**src/rtl/cello_tt_pkg.sv**
```systemverilog
// rtl/cello_tt_pkg.sv - shared types and helpers for the truth-table sweeper
package cello_tt_pkg;

  typedef enum logic [1:0] {IDLE, SETTLE, SAMPLE, DONE} tt_state_e;

  function automatic int ROWS_OF(input int n);
    return 2 ** n;
  endfunction

  // Row 0 lands in the MSB of the code, so the hex code reads like a truth table top-down.
  function automatic int row_bit_idx(input int rows, input int r);
    return rows - 1 - r;
  endfunction

endpackage

```
**src/rtl/tt_cycle_counter.sv**
```systemverilog
// rtl/tt_cycle_counter.sv - loadable down-counter with zero flag, shared by settle and sample windows
module tt_cycle_counter #(
  parameter int W = 3
) (
  input  logic         clk,
  input  logic         rst,
  input  logic         i_load,
  input  logic [W-1:0] i_load_val,
  input  logic         i_dec,
  output logic         o_zero
);

  logic [W-1:0] r_count;

  always_ff @(posedge clk) begin
    if (rst) begin
      r_count <= '0;
    end else if (i_load) begin
      r_count <= i_load_val;
    end else if (i_dec && (r_count != '0)) begin
      r_count <= r_count - 1'b1;
    end
  end

  assign o_zero = (r_count == '0);

endmodule

```
**src/rtl/truth_table_sweeper.sv**
```systemverilog
// rtl/truth_table_sweeper.sv - drives every gate input row, samples the output and assembles the truth-table code
module truth_table_sweeper
  import cello_tt_pkg::*;
#(
  parameter int N_IN          = 3,
  parameter int SETTLE_CYCLES = 4,
  parameter int SAMPLE_CYCLES = 2,
  localparam int ROWS         = ROWS_OF(N_IN)
) (
  input  logic            clk,
  input  logic            rst,
  input  logic            start,
  input  logic [ROWS-1:0] expected_code,
  output logic [N_IN-1:0] dut_in,
  input  logic            dut_out,
  output logic            busy,
  output logic            done,
  output logic [ROWS-1:0] code,
  output logic            match,
  output logic            unstable
);

  localparam int MAX_CYC = (SETTLE_CYCLES > SAMPLE_CYCLES) ? SETTLE_CYCLES : SAMPLE_CYCLES;
  localparam int CW      = $clog2(MAX_CYC + 1);

  tt_state_e       r_state, w_state_next;
  logic [N_IN-1:0] r_row;
  logic [ROWS-1:0] r_expected, r_shift, r_code, w_shift_final;
  logic            r_sticky, r_first, r_have_first, r_match, r_unstable;
  logic            w_sticky_final, w_last_row, w_cnt_load, w_cnt_zero, w_busy;
  logic [CW-1:0]   w_cnt_load_val;
  logic [N_IN-1:0] w_bit_idx;

  assign w_busy     = (r_state == SETTLE) || (r_state == SAMPLE);
  assign w_last_row = (r_row == N_IN'(ROWS - 1));
  assign w_bit_idx  = N_IN'(row_bit_idx(ROWS, int'(r_row)));

  tt_cycle_counter #(.W(CW)) u_cnt (
    .clk        (clk),
    .rst        (rst),
    .i_load     (w_cnt_load),
    .i_load_val (w_cnt_load_val),
    .i_dec      (w_busy),
    .o_zero     (w_cnt_zero)
  );

  always_ff @(posedge clk) begin
    if (rst) r_state <= IDLE;
    else     r_state <= w_state_next;
  end

  always_comb begin
    w_state_next = r_state;
    case (r_state)
      IDLE:    if (start) w_state_next = SETTLE;
      SETTLE:  if (w_cnt_zero) w_state_next = SAMPLE;
      SAMPLE:  if (w_cnt_zero) w_state_next = w_last_row ? DONE : SETTLE;
      default: w_state_next = IDLE;
    endcase
  end

  always_comb begin
    dut_in = w_busy ? r_row : '0;
    busy   = w_busy;
    done   = (r_state == DONE);
  end

  // Loading one less than the window length gives exactly that many cycles before zero.
  always_comb begin
    w_cnt_load     = 1'b0;
    w_cnt_load_val = CW'(SETTLE_CYCLES - 1);
    case (r_state)
      IDLE:   w_cnt_load = start;
      SETTLE: if (w_cnt_zero) begin
                w_cnt_load     = 1'b1;
                w_cnt_load_val = CW'(SAMPLE_CYCLES - 1);
              end
      SAMPLE: w_cnt_load = w_cnt_zero && !w_last_row;
      default: ;
    endcase
  end

  always_comb begin
    w_shift_final            = r_shift;
    w_shift_final[w_bit_idx] = dut_out;
    w_sticky_final           = r_sticky | (r_have_first & (dut_out != r_first));
  end

  always_ff @(posedge clk) begin
    if (rst) begin
      r_row        <= '0;
      r_expected   <= '0;
      r_shift      <= '0;
      r_code       <= '0;
      r_sticky     <= 1'b0;
      r_first      <= 1'b0;
      r_have_first <= 1'b0;
      r_match      <= 1'b0;
      r_unstable   <= 1'b0;
    end else begin
      case (r_state)
        IDLE: if (start) begin
          r_expected   <= expected_code;
          r_row        <= '0;
          r_shift      <= '0;
          r_sticky     <= 1'b0;
          r_have_first <= 1'b0;
        end
        SAMPLE: begin
          r_sticky <= w_sticky_final;
          if (!r_have_first) begin
            r_first      <= dut_out;
            r_have_first <= 1'b1;
          end
          if (w_cnt_zero) begin
            r_shift      <= w_shift_final;
            r_have_first <= 1'b0;
            if (!w_last_row) begin
              r_row <= r_row + 1'b1;
            end else begin
              // Results only move here so they stay frozen for the whole next sweep.
              r_code     <= w_shift_final;
              r_unstable <= w_sticky_final;
              r_match    <= (w_shift_final == r_expected) && !w_sticky_final;
            end
          end
        end
        default: ;
      endcase
    end
  end

  assign code     = r_code;
  assign match    = r_match;
  assign unstable = r_unstable;

endmodule
```
**config.mk**
```make
export PLATFORM = ihp-sg13g2
export DESIGN_NAME = truth_table_sweeper
export DESIGN_NICKNAME = d
export VERILOG_FILES = /design/src/rtl/cello_tt_pkg.sv /design/src/rtl/tt_cycle_counter.sv /design/src/rtl/truth_table_sweeper.sv
export SDC_FILE = /design/constraint.sdc
export NUM_CORES = 1
export LEC_CHECK = 0
export ABC_AREA = 1
export BUFFER_PORTS_ARGS = -buffer_cell sg13g2_buf_4
export CORE_UTILIZATION = 35
export DETAILED_ROUTE_END_ITERATION = 10
export PLACE_DENSITY_LB_ADDON = 0.08
export SLEW_MARGIN = 20
export SYNTH_ARGS = -nofsm -noshare
export SYNTH_HDL_FRONTEND = slang
export SYNTH_SLANG_ARGS = --single-unit
export TNS_END_PERCENT = 30
```
**constraint.sdc**
```tcl
create_clock -name clk -period 1.1 [get_ports clk]
set_clock_uncertainty 0.1 [all_clocks]
set_input_delay 0.055 -clock clk [delete_from_list [all_inputs] [get_ports clk]]
set_output_delay 0.055 -clock clk [all_outputs]
set_load 0.05 [all_outputs]
```
=== Word-level counts from Yosys, hierarchy flattened ===
Index checks and enable logic that the tools add are counted.

* Bits in registers: 37
* Latch bits: 0
* Bits in writable memories: 0
* Bits in read-only memories: 0
* Bits of input ports: 12
* Output and inout bits: 15
* Word-level logic and storage cells: 74
* Memories: 0

* Add/subtract/negate cells: 3
* Multiply operators: 0
* Divide/modulo/power cells: 0
* Magnitude comparators: 2
* Eq/ne operators: 10
* Shift operators: 0
* Mux-type cells: 26
* Bitwise gates (word level): 3
* Reduce and logical (&&, ||, !) cells: 19

{| class="wikitable"
|+ Operators by type and width
! kind !! number
|-
| 3-bit two-way mux || 6
|-
| 8-bit two-way mux || 2
|-
| 8-bit one-hot mux with 2 select lines || 1
|-
| 2-bit two-way mux || 6
|-
| 3-bit AND reduction || 3
|-
| 8-bit bitwise mux || 1
|-
| 8-bit == test || 1
|-
| 2-bit != test (second input constant) || 4
|-
| 2-bit one-hot mux with 3 select lines || 1
|-
| 3-bit one-hot mux with 2 select lines || 1
|-
| 2-bit AND reduction || 3
|-
| 2-bit == test (second input constant) || 2
|-
| 1-bit logical AND || 4
|-
| 3-bit by 4-bit less-than comparator with 1-bit output (second input constant) || 1
|-
| 1-bit two-way mux || 4
|-
| 1-bit one-hot mux with 2 select lines || 2
|-
| 4-bit AND reduction || 1
|-
| 2-bit nonzero test || 2
|-
| 3-bit by 1-bit adder with 3-bit output (second input constant) || 1
|-
| 1-bit demux with 3-bit select || 1
|-
| 3-bit == test (second input constant) || 1
|-
| 3-bit by 1-bit greater-or-equal comparator with 1-bit output (second input constant) || 1
|-
| 3-bit logical NOT || 1
|-
| 1-bit one-hot mux with 3 select lines || 1
|-
| other kinds (11) || 12
|}

=== Logic depth before layout (Yosys ltp) ===
Gate-level depths: netlist (run 1).

* Depth after elaboration: 8
* Gate-level depth with buffers: 11

=== Modules after synthesis ===
A second synthesis (run 1) with hierarchy kept.

* Cell total of the unflattened synthesis: 275
* Area, all modules: 3725.0 sq um

{| class="wikitable"
|+ Modules (own cells, without submodules)
! module !! times used !! cells each !! area an instance (sq um) !! seq. area each (sq um)
|-
| truth_table_sweeper || 1 || 245 || 3351.2 || 1665.6
|-
| tt_cycle_counter || 1 || 30 || 373.8 || 147.0
|}

=== Worst setup path before layout (run 1) ===
No wires, ideal clock.

* Path kind: register to register
* Start: register r_state[0]
* End: register u_cnt.r_count[1]
* Library setup time: 0.122 ns
* Data arrival time: 0.951 ns
* Data required time: 0.878 ns
* Setup slack: -0.073 ns
* Stages on the path, launching flop included: 11
* Buffers on the path: 0
* Clock period less this slack: 1.173 ns
* Cells stage by stage: dfrbpq_1 > inv_2 > nand2_2 > inv_2 > nor2_1 > inv_1 > nand2_1 > nand2_2 > nand2_1 > o21ai_1 > nor2_1

* Cells in the longest elaborated chain, start to end: 4
* Elaborated cells between the ends (all ways): 9
* Those cells by class: eq/ne (2); mux (3); reduce/logical (4)

{| class="wikitable"
|+ Ends and longest elaborated chain
! element !! line !! RTL
|-
| start, declared || truth_table_sweeper.sv:26 || <nowiki>tt_state_e r_state, w_state_next;</nowiki>
|-
| start signal, assigned || truth_table_sweeper.sv:49 || <nowiki>else r_state <= w_state_next;</nowiki>
|-
| 2-bit by 1-bit == test with 1-bit output / 2-bit == test (equally long branches) || truth_table_sweeper.sv:34 || <nowiki>assign w_busy = (r_state == SETTLE) || (r_state == SAMPLE);</nowiki>
|-
| 1-bit logical OR * || truth_table_sweeper.sv:34 ||
|-
| net busy || truth_table_sweeper.sv:16 || <nowiki>output logic busy,</nowiki>
|-
| 1-bit logical AND * || tt_cycle_counter.sv:20 || <nowiki>end else if (i_dec && (r_count != '0)) begin</nowiki>
|-
| 2-bit nonzero test (no source line) * || n/a ||
|-
| end signal, assigned || tt_cycle_counter.sv:19 || <nowiki>r_count <= i_load_val;</nowiki>
|-
| end signal, assigned || tt_cycle_counter.sv:21 || <nowiki>r_count <= r_count - 1'b1;</nowiki>
|-
| end, declared || tt_cycle_counter.sv:13 || <nowiki>logic [W-1:0] r_count;</nowiki>
|}

Mark *: on every way through the listed nets, which the timed path passes. The rest lies on a longest branch.
A chain may end at the register's enable or synchronous reset.

=== Final worst setup path (run 1) ===
* Start: register r_row[0]
* End: register r_match, in the netlist match

* Cells in the longest elaborated chain, start to end: 8
* Elaborated cells between the ends (all ways): 11
* Those cells by class: add/sub (1); order compare (2); eq/ne (2); mux (3); reduce/logical (3)

{| class="wikitable"
|+ Ends and longest elaborated chain
! element !! line !! RTL
|-
| start, declared || truth_table_sweeper.sv:27 || <nowiki>logic [N_IN-1:0] r_row;</nowiki>
|-
| start signal, assigned || truth_table_sweeper.sv:119 || <nowiki>r_row <= r_row + 1'b1;</nowiki>
|-
| 3-bit subtractor || cello_tt_pkg.sv:12 || <nowiki>return rows - 1 - r;</nowiki>
|-
| 3-bit by 4-bit less-than comparator with 1-bit output (not written as such) / 3-bit by 1-bit greater-or-equal comparator with 1-bit output (equally long branches) || truth_table_sweeper.sv:85 || <nowiki>w_shift_final[w_bit_idx] = dut_out;</nowiki>
|-
| 1-bit logical AND (not written as such) || truth_table_sweeper.sv:85 ||
|-
| 1-bit two-way mux (not written as such) || truth_table_sweeper.sv:85 ||
|-
| 1-bit demux with 3-bit select || truth_table_sweeper.sv:85 ||
|-
| 8-bit bitwise mux || truth_table_sweeper.sv:85 ||
|-
| 8-bit == test || truth_table_sweeper.sv:124 || <nowiki>r_match <= (w_shift_final == r_expected) && !w_sticky_final;</nowiki>
|-
| 1-bit logical AND || truth_table_sweeper.sv:124 ||
|-
| end signal, assigned || truth_table_sweeper.sv:124 ||
|-
| end, declared || truth_table_sweeper.sv:29 || <nowiki>logic r_sticky, r_first, r_have_first, r_match, r_unstable;</nowiki>
|}

Several ways; a longest one is shown, not always the timed one.

==> results of run 1 <==
power by group:
part           internal (W)  switching (W)  total [W]
Sequential          0.00193      0.0000356    0.00197
Clock              0.000349       0.000337   0.000686
Combinational      0.000302       0.000347   0.000650
worst max-delay path by stage:
| stage | from | to | slack, ns | cells after the start |
|---|---|---|---|---|
| after detailed placement | r_row[0] | match | -0.12 | 10 |
| after CTS | r_row[0] | match | -0.09 | 10 |
| after global routing | r_row[0] | match | -0.19 | 10 |
| after floorplan | r_row[0] | match | -0.01 | 10 |
| after global placement | r_row[0] | match | -0.12 | 10 |
| final | r_row[0] | match | -0.08 | 10 |
worst reg2reg max path: cells and delay by family, from the launching register on:
family,cells,stage delay [ns]
AOI/OAI and AO/OA,1,0.06
DFF,1,0.21
buffers and inverters,1,0.08
and+or+nand+nor,8,0.61
metal layers:
layer   wire length (um)  track usage  up-vias
Metal5                 0            0        -
Metal1                 -            -     1099
Metal4               178            0        0
Metal3              3110       0.0949       27
Metal2              4060        0.146      814
stage by stage:
stage	util	TNS [ns]	cell area, um^2	hold slack (ns)	instances
global placement	0.467	-0.412	4580	0.118	360
finish	0.539	-0.112	5290	0.0110	398
global route	0.539	-1.54	5290	0.00984	398
detailed placement	0.467	-0.435	4580	0.118	360
floorplan	-	-0.0233	3800	0.0543	280
CTS	0.522	-0.207	5130	0.00589	397
cell type report:
class / instances / area, um^2
Clock inverter: 3 / 16.3
Clock buffer: 13 / 160
Inverter: 31 / 210
Fill cell: 600 / 4520
Multi-Input combinational cell: 167 / 1520
Sequential cell: 37 / 1820
Timing Repair Buffer: 110 / 1290
Tie cell: 37 / 269
kinds of logic (layout without fill, tap and decap cells):
| group | Yosys count | in the layout |
|---|---|---|
| xor gates and xnor gates | 3 | 3 |
| and+or+nand+nor | 106 | 106 |
| other | 1 | 37 |
| buffers and inverters | 39 | 157 |
| AOI/OAI and AO/OA | 58 | 58 |
| DFF | 37 | 37 |
state kept, by name (all words and copies together) (netlist names):
signal,cells
r_shift,8
r_sticky,1
r_row,3
u_cnt.r_count,3
match,1
r_state,2
r_first,1
unstable,1
code,8
r_have_first,1
r_expected,8
Yosys cell counts:
master    count  area (um^2)
inv_4         1         10.9
a21oi_1      26          236
nand3b_1      1         12.7
nand2b_1      2         18.1
nor2b_1       1         9.07
dfrbpq_1     37         1810
tiehi         1         7.26
nor2_1       33          240
buf_8         1         23.6
buf_2         3         27.2
xnor2_1       3         43.5
nand2_2       5         54.4
inv_2         4         29.0
buf_1         4         29.0
and3_1        1         12.7
inv_1        26          142
nor2_2        7         76.2
nand4_1       1         10.9
nor3_1        7         63.5
nand2_1      35          254
a22oi_1       8         86.8
o21ai_1      24          218
nand3_1      13          118
timing repair:
item                                    in CTS  in global routing
hold buffers                                10                  0
pin swaps                                   11                 14
resized for setup                           24                 31
endpoints found under the setup margin      25                 34
setup buffers                               12                  2
hold endpoints to repair                    13                  0
==> out/metrics.cfg, run 1 <==
[setup_path]
path_class=flop to flop
cp-end-kind=flop
path_delay_family=simple AND/OR/NAND/NOR gates
cpMostUsedCell=nand2_1
cp_slowest_stage_delay_ns=0.21
path_cells=buf_8 -> nor2_2 -> nand3_1 -> nand2_1 -> nand2_1 -> nand2_1 -> nand3_1 -> nor2_1 -> nand2_1 -> a21oi_1
crit_path_start_kind=flop
path_max_fanout=5
arrival_ns=1.18
rrSetupSlack_ns=-0.08
crit_buf_inv=1
critPathSlowestCell=dfrbpq_2
reg2reg_depth=10
r2r-start=r_row[0]
cp.required_ns=1.10
regToRegEndpoint=match

[cts]
cts_tree=built
clock-sinks=37
numCtsBuffers=9
h-tree-depth=3
path_clk_slew_ns=0.04
root_buffer=buf_4
cts_buffer_depth=2
worstSkewPairLatency_ns=0.23

[floorplan]
rows=26
dieWidth_um=135
taps=0
initial_core_util=0.360
dieArea_um2=18400
pin_count=27
die_h_um=135
design.core.area_um2=9810

[routing]
ant_nets=0
dr.pass1.iters=4
num_vias=1940
vias_per_cell=4.87
drtIter0Drc=84
wl_um=7350
wl_per_cell_um=18.5
drc=0

[cells_and_area]
area_growth_pct=49.7
antenna_cells=0
layout_commonest_cell=buf_1
final_cell_mix=57 x buf_1, 37 x tiehi, 34 x buf_4, 32 x nand2_1, 32 x dfrbpq_1
nets=405
drive_above_1_share=0.251

[power_and_ir_drop]
power.density_nw_per_um2=624
vdd_drop_max_mv=4.75
p_total_w=0.00330
leakagePower_nw=309

[synth]
ys_seq_area_frac=0.513
ys_seq_elements=37
ys_warn_count=1
synth_xor_area_frac=0.0123
syn_area_um2=3530
synth_comb_area_leader=simple AND/OR/NAND/NOR gates
synthMuxAreaShare=0
syn_area_per_cell_um2=14.5
syn_inst=244
synth-simple-area-share=0.246
ys_types=23
synth_compound_area_frac=0.153

[place]
pre_cts_ws_ns=-0.125
io_buffers=26
globalplace.congestion=0.455
hpwl_um=5620

[worst_hold_path]
min_from=rst
whs_endpoint=r_expected[1]
hold_class=input port to flop
whs_path_depth=4

[global_routing]
gr-total-overflow=0
grtUsageTotal=0.0588
antenna_found_initial=0
grt_max_degree=9
grt_pass1_wl_um=11800
grt_pass1_vias=1993

[timing]
finalCritPeriodShare=1.07
drv_slew=0
setup_viol=2
worst_slack_ns=-0.0769
tightest_slew_ns=0.203
drv_fanout=0
fin_crit_ns=1.18
slew_headroom=0.919
finalHoldViolations=0
rsz0062_at_grt=yes
max_freq_mhz=850

[outcome]
status=complete, but fails checks
violations=negative setup slack

[flow_run]
cap_violations=0

Note: power is estimated with default switching activity, not from simulation.
==> run 2: changes to the inputs <==
CORE_UTILIZATION = 57   (was 35)
clock period = 1.5 ns   (was 1.1 ns; I/O delays follow)
==> out/metrics.cfg, run 2 (same netlist as run 1, synthesis figures left out) <==
[outcome]
status=completed

[cells_and_area]
regArea_um2=1810  ; -0.50%
final_cell_area_um2=4510  ; -15%
multi_input_area_um2=1450  ; -4.6%
fin_cells=334  ; -16%
drive_above_1_share=0.156  ; -0.0956
area_growth_pct=27.5
nets=345  ; -15%
nFillCells=259  ; -57%
antenna_cells=0  ; unchanged
final_cell_mix=37 x dfrbpq_1, 37 x tiehi, 35 x nand2_1, 35 x buf_4, 33 x nor2_1

[cts]
root_buffer=buf_4
h-tree-depth=3  ; unchanged
cts_buffer_depth=2  ; unchanged
ctsResizeCount=0  ; -100%
cts_tree=built
worstSkewPairLatency_ns=0.22  ; about the same
path_clk_slew_ns=0.04  ; about the same
numCtsBuffers=9  ; unchanged
clock-sinks=37  ; unchanged
cts_setup_buffers=0  ; -12

[floorplan]
rows=20  ; -23%
pin_count=27  ; unchanged
taps=0  ; unchanged
dieWidth_um=114  ; -16%
design.core.area_um2=5910  ; -40%
dieArea_um2=12900  ; -30%
die_h_um=114  ; -16%
initial_core_util=0.598  ; +0.237

[setup_path]
path_max_fanout=8  ; +3
path_class=flop to flop
arrival_ns=1.36  ; +0.18 ns
cp-end-kind=flop
rrSetupSlack_ns=0.15  ; +0.22 ns
r2r-start=r_state[0]
crit_path_start_kind=flop
crit_start=r_state[0]
cp.required_ns=1.50  ; +0.40 ns
reg2reg_depth=10  ; unchanged
endpoint=u_cnt.r_count[1]
regToRegEndpoint=u_cnt.r_count[1]

[global_routing]
top_usage_layer=Metal2
use_metal4=0  ; unchanged
grt.metal2_usage=0.212  ; +0.0658
grt_use_metal3=0.112  ; +0.0173
gr-total-overflow=0  ; unchanged
grt_pass1_vias=1844  ; -7.5%
antenna_found_initial=0  ; unchanged
grt_max_degree=9  ; unchanged
grt_pass1_wl_um=11100  ; -5.8%
grtUsageTotal=0.0779  ; +0.0192

[power_and_ir_drop]
vdd_drop_max_mv=4.81  ; +1.3%
switching_share=0.208  ; -0.00974
leakagePower_nw=117  ; -62%
power.density_nw_per_um2=494  ; -21%
p_comb_frac=0.149  ; -0.048
p_clk_frac=0.201  ; -0.007
p_sw_w=0.000464  ; -36%
seqPwrFrac=0.650  ; +0.054
intPower_w=0.00176  ; -32%

[timing]
finalHoldViolations=0  ; unchanged
tightest_slew_ns=0.331  ; +0.128 ns
max_freq_mhz=739  ; -13%
finalCritPeriodShare=0.902  ; -0.168
fin_crit_ns=1.35  ; +0.176 ns
worst_hold_slack_ns=0.0855  ; +0.0745 ns
drv_fanout=0  ; unchanged
rsz0062_at_grt=no
setup_tns_ns=0  ; +0.112 ns
slew_headroom=0.868  ; -0.0512
setup_viol=0  ; -2
drv_slew=0  ; unchanged

[place]
placed_area_um2=4190  ; -8.4%
globalplace.congestion=0.455  ; about the same
hpwl_um=4850  ; -14%
dp_cells=312  ; -13%
io_buffers=26  ; unchanged

[routing]
drc=0  ; unchanged
drtIter0Drc=106  ; +26%
dr.pass1.iters=4  ; unchanged
wl_per_cell_um=19.3  ; +4.6%
vias_per_cell=5.31  ; +9.0%
metal3_length_um=2660  ; -14%
wl_metal2_um=3560  ; -12%
num_vias=1775  ; -8.5%
wl_metal4_um=218  ; +22%
ant_nets=0  ; unchanged
wl_um=6450  ; -12%

[worst_hold_path]
min_from=start
hold_class=input port to flop

[flow_run]
cap_violations=0  ; unchanged

==> run 2: cell types whose count changed in the layout (fill, tap and decap cells not counted), sizes merged <==
cell  before  now
buf      113   49
==> run 2: routing by layer <==
metal	vias to the layer above	part of all wire
Metal1	968	-
Metal2	765	0.55
Metal3	40	0.41
Metal4	2	0.034
Metal5	-	0.0019
==> run 2: power groups by stage <==
stage,registers (W),clock network [W],logic [W]
floorplan,0.00146,0,0.000223
global placement,0.00146,0,0.000306
detailed placement,0.00146,0,0.000310
CTS,0.00145,0.000461,0.000329
global route,0.00145,0.000503,0.000373
finish,0.00145,0.000448,0.000332
==> run 2: worst min path at each step <==
| stage | to | cells after the start |
|---|---|---|
| after floorplan | r_expected[2] | 2 |
| after global placement | match | 2 |
| after detailed placement | match | 2 |
| after CTS | r_sticky | 4 |
| after global routing | r_sticky | 4 |
| final | r_sticky | 4 |
==> run 2: layout make-up <==
cell class | instances | area share
flip-flops and latches | 37 | 0.402
repair buffers | 50 | 0.143
multi-input cells | 167 | 0.323
tie cells | 37 | 0.0596
inverters | 31 | 0.0403
clock buffers | 9 | 0.0290
clock inverters | 3 | 0.00362
==> run 2: critical path, cell delays in order, from the launching register on <==
cell and delay (ns):
dfrbpq_1 0.19, inv_2 0.04, nand2_1 0.08, nor2_2 0.18, inv_1 0.19, o21ai_1 0.18
nor2_2 0.10, nand2_2 0.05, nand2_1 0.05, o21ai_1 0.04, nor2_1 0.04
==> run 2: timing repair <==
item / in CTS / in global routing
setup endpoints to repair: 0 / 0
hold buffers: 10 / 0
hold endpoints to repair: 13 / 0
==> run 2: per-stage QoR <==
step	power (W)	setup WS, ns	util
4_1_cts	0.00224	0.162	0.762
6_report	0.00223	0.147	0.762
2_1_floorplan	0.00168	0.327	-
5_1_grt	0.00233	0.0100	0.762
3_3_place_gp	0.00177	0.170	0.709
3_5_place_dp	0.00177	0.174	0.709
==> run 3: changes to the inputs <==
CELL_PAD_IN_SITES_DETAIL_PLACEMENT = 0   (was default)
CELL_PAD_IN_SITES_GLOBAL_PLACEMENT = 2   (was default)
CORE_UTILIZATION = 40   (was 57)
clock period = 1.7 ns   (was 1.5 ns; I/O delays follow)
==> out/metrics.cfg, run 3 (same netlist as run 1, synthesis figures left out) <==
[global_routing]
grt_pass1_vias=1850  ; +0.33%
grtUsageTotal=0.0621  ; -0.0158
antenna_found_initial=0  ; unchanged
gr-total-overflow=0  ; unchanged
grt_max_degree=9  ; unchanged
grt_pass1_wl_um=11100  ; +0.45%

[cts]
ctsResizeCount=0  ; unchanged
worstSkewPairLatency_ns=0.23  ; about the same
h-tree-depth=3  ; unchanged
cts_tree=built
root_buffer=buf_4
numCtsBuffers=9  ; unchanged
path_clk_slew_ns=0.04  ; about the same
cts_buffer_depth=2  ; unchanged
cts_setup_buffers=0  ; unchanged
clock-sinks=37  ; unchanged

[worst_hold_path]
min_from=start
whs_path_depth=4  ; unchanged
hold_class=input port to flop
whs_endpoint=r_sticky

[power_and_ir_drop]
p_sw_w=0.000422  ; -9.0%
switching_share=0.214  ; +0.00550
vdd_drop_max_mv=5.41  ; +13%
intPower_w=0.00155  ; -12%
seqPwrFrac=0.647  ; -0.003
p_clk_frac=0.207  ; +0.006
power.density_nw_per_um2=438  ; -11%
p_comb_frac=0.146  ; -0.003
leakagePower_nw=266  ; +130%

[timing]
setup_viol=0  ; unchanged
fin_crit_ns=1.49  ; +0.140 ns
finalHoldViolations=0  ; unchanged
finalCritPeriodShare=0.878  ; -0.0235
drv_fanout=0  ; unchanged
setup_tns_ns=0  ; unchanged
slew_headroom=0.865  ; -0.00300
max_freq_mhz=670  ; -9.4%
rsz0062_at_grt=no
worst_hold_slack_ns=0.0456  ; -0.0399 ns
tightest_slew_ns=0.338  ; +0.00751 ns
drv_slew=0  ; unchanged

[outcome]
status=completed

[cells_and_area]
nFillCells=513  ; +98%
nets=345  ; unchanged
drive_above_1_share=0.156  ; unchanged
final_cell_mix=37 x dfrbpq_1, 37 x tiehi, 35 x nand2_1, 35 x buf_4, 33 x nor2_1
area_growth_pct=27.5  ; unchanged
antenna_cells=0  ; unchanged

[routing]
dr.pass1.iters=4  ; unchanged
drc=0  ; unchanged
drtIter0Drc=118  ; +11%
wl_um=6880  ; +6.7%
wl_per_cell_um=20.6  ; +6.7%
ant_nets=0  ; unchanged
vias_per_cell=5.36  ; +0.79%
num_vias=1789  ; +0.79%

[setup_path]
cp.required_ns=1.71  ; +0.21 ns
path_cells=nand2_2 -> nor2_2 -> inv_1 -> nor2_2 -> buf_1 -> inv_1 -> o21ai_1 -> a21oi_1
path_class=flop to flop
reg2reg_depth=8  ; -2
arrival_ns=1.51  ; +0.15 ns
critPathSlowestCell=dfrbpq_1
cp-end-kind=flop
cp_slowest_stage_delay_ns=0.28  ; +0.09 ns
crit_start=r_row[1]
path_max_fanout=8  ; unchanged
rrSetupSlack_ns=0.21  ; +0.06 ns
regToRegEndpoint=code[0]
r2r-start=r_row[1]
crit_path_start_kind=flop

[place]
hpwl_um=5420  ; +12%
io_buffers=26  ; unchanged
globalplace.congestion=0.453  ; -0.42%

[floorplan]
taps=0  ; unchanged
initial_core_util=0.416  ; -0.181
dieWidth_um=129  ; +13%
dieArea_um2=16600  ; +29%
die_h_um=129  ; +13%
rows=24  ; +20%
pin_count=27  ; unchanged
design.core.area_um2=8490  ; +44%

[flow_run]
cap_violations=0  ; unchanged

## run 3: cell type report
class	count	area [um^2]	area share
inverter	31	181	0.0403
clock inverter	3	16.3	0.00362
clock buffer	9	131	0.0290
multi-input combinational	167	1450	0.323
timing repair buffer	50	642	0.143
sequential	37	1810	0.402
tie	37	269	0.0596
## run 3: worst max-delay path, delay by kind of cell, from the launching register on
family	cells	cell delay, ns
AOI/OAI and AO/OA	2	0.15
DFF	1	0.28
and+or+nand+nor	3	0.45
buffers and inverters	3	0.41
## run 3: layer usage
layer,routed length (um),vias up,GRT usage
Metal2,3630,791,0.156
Metal5,7,-,0
Metal1,-,975,-
Metal3,3090,21,0.0990
Metal4,164,2,0
## run 3: power by group through the flow
| stage | Clock [W] | Combinational (W) | Sequential, W |
|---|---|---|---|
| 2_1_floorplan | 0 | 0.000196 | 0.00128 |
| 3_3_place_gp | 0 | 0.000278 | 0.00129 |
| 3_5_place_dp | 0 | 0.000275 | 0.00129 |
| 4_1_cts | 0.000424 | 0.000291 | 0.00128 |
| 5_1_grt | 0.000454 | 0.000327 | 0.00128 |
| 6_report | 0.000409 | 0.000289 | 0.00128 |
## run 3: worst max path at each step
stage	end	cells after the start
6_report	code[0]	8
2_1_floorplan	u_cnt.r_count[1]	10
3_5_place_dp	code[0]	8
4_1_cts	code[0]	8
3_3_place_gp	code[6]	8
5_1_grt	code[0]	8
## run 3: repair_timing
action / in CTS / in global routing
endpoints found under the setup margin: 0 / 0
hold buffers: 10 / 0
hold endpoints to repair: 14 / 0
## run 3: through the flow
step / worst slack, ns / instance area (um^2) / utilization / total power, W / std cells
5_1_grt: 0.0252 / 4510 / 0.531 / 0.00206 / 334
3_5_place_dp: 0.228 / 4190 / 0.494 / 0.00157 / 312
3_3_place_gp: 0.199 / 4190 / 0.494 / 0.00157 / 312
4_1_cts: 0.220 / 4510 / 0.531 / 0.00199 / 334
6_report: 0.207 / 4510 / 0.531 / 0.00197 / 334
2_1_floorplan: 0.527 / 3800 / - / 0.00148 / 280
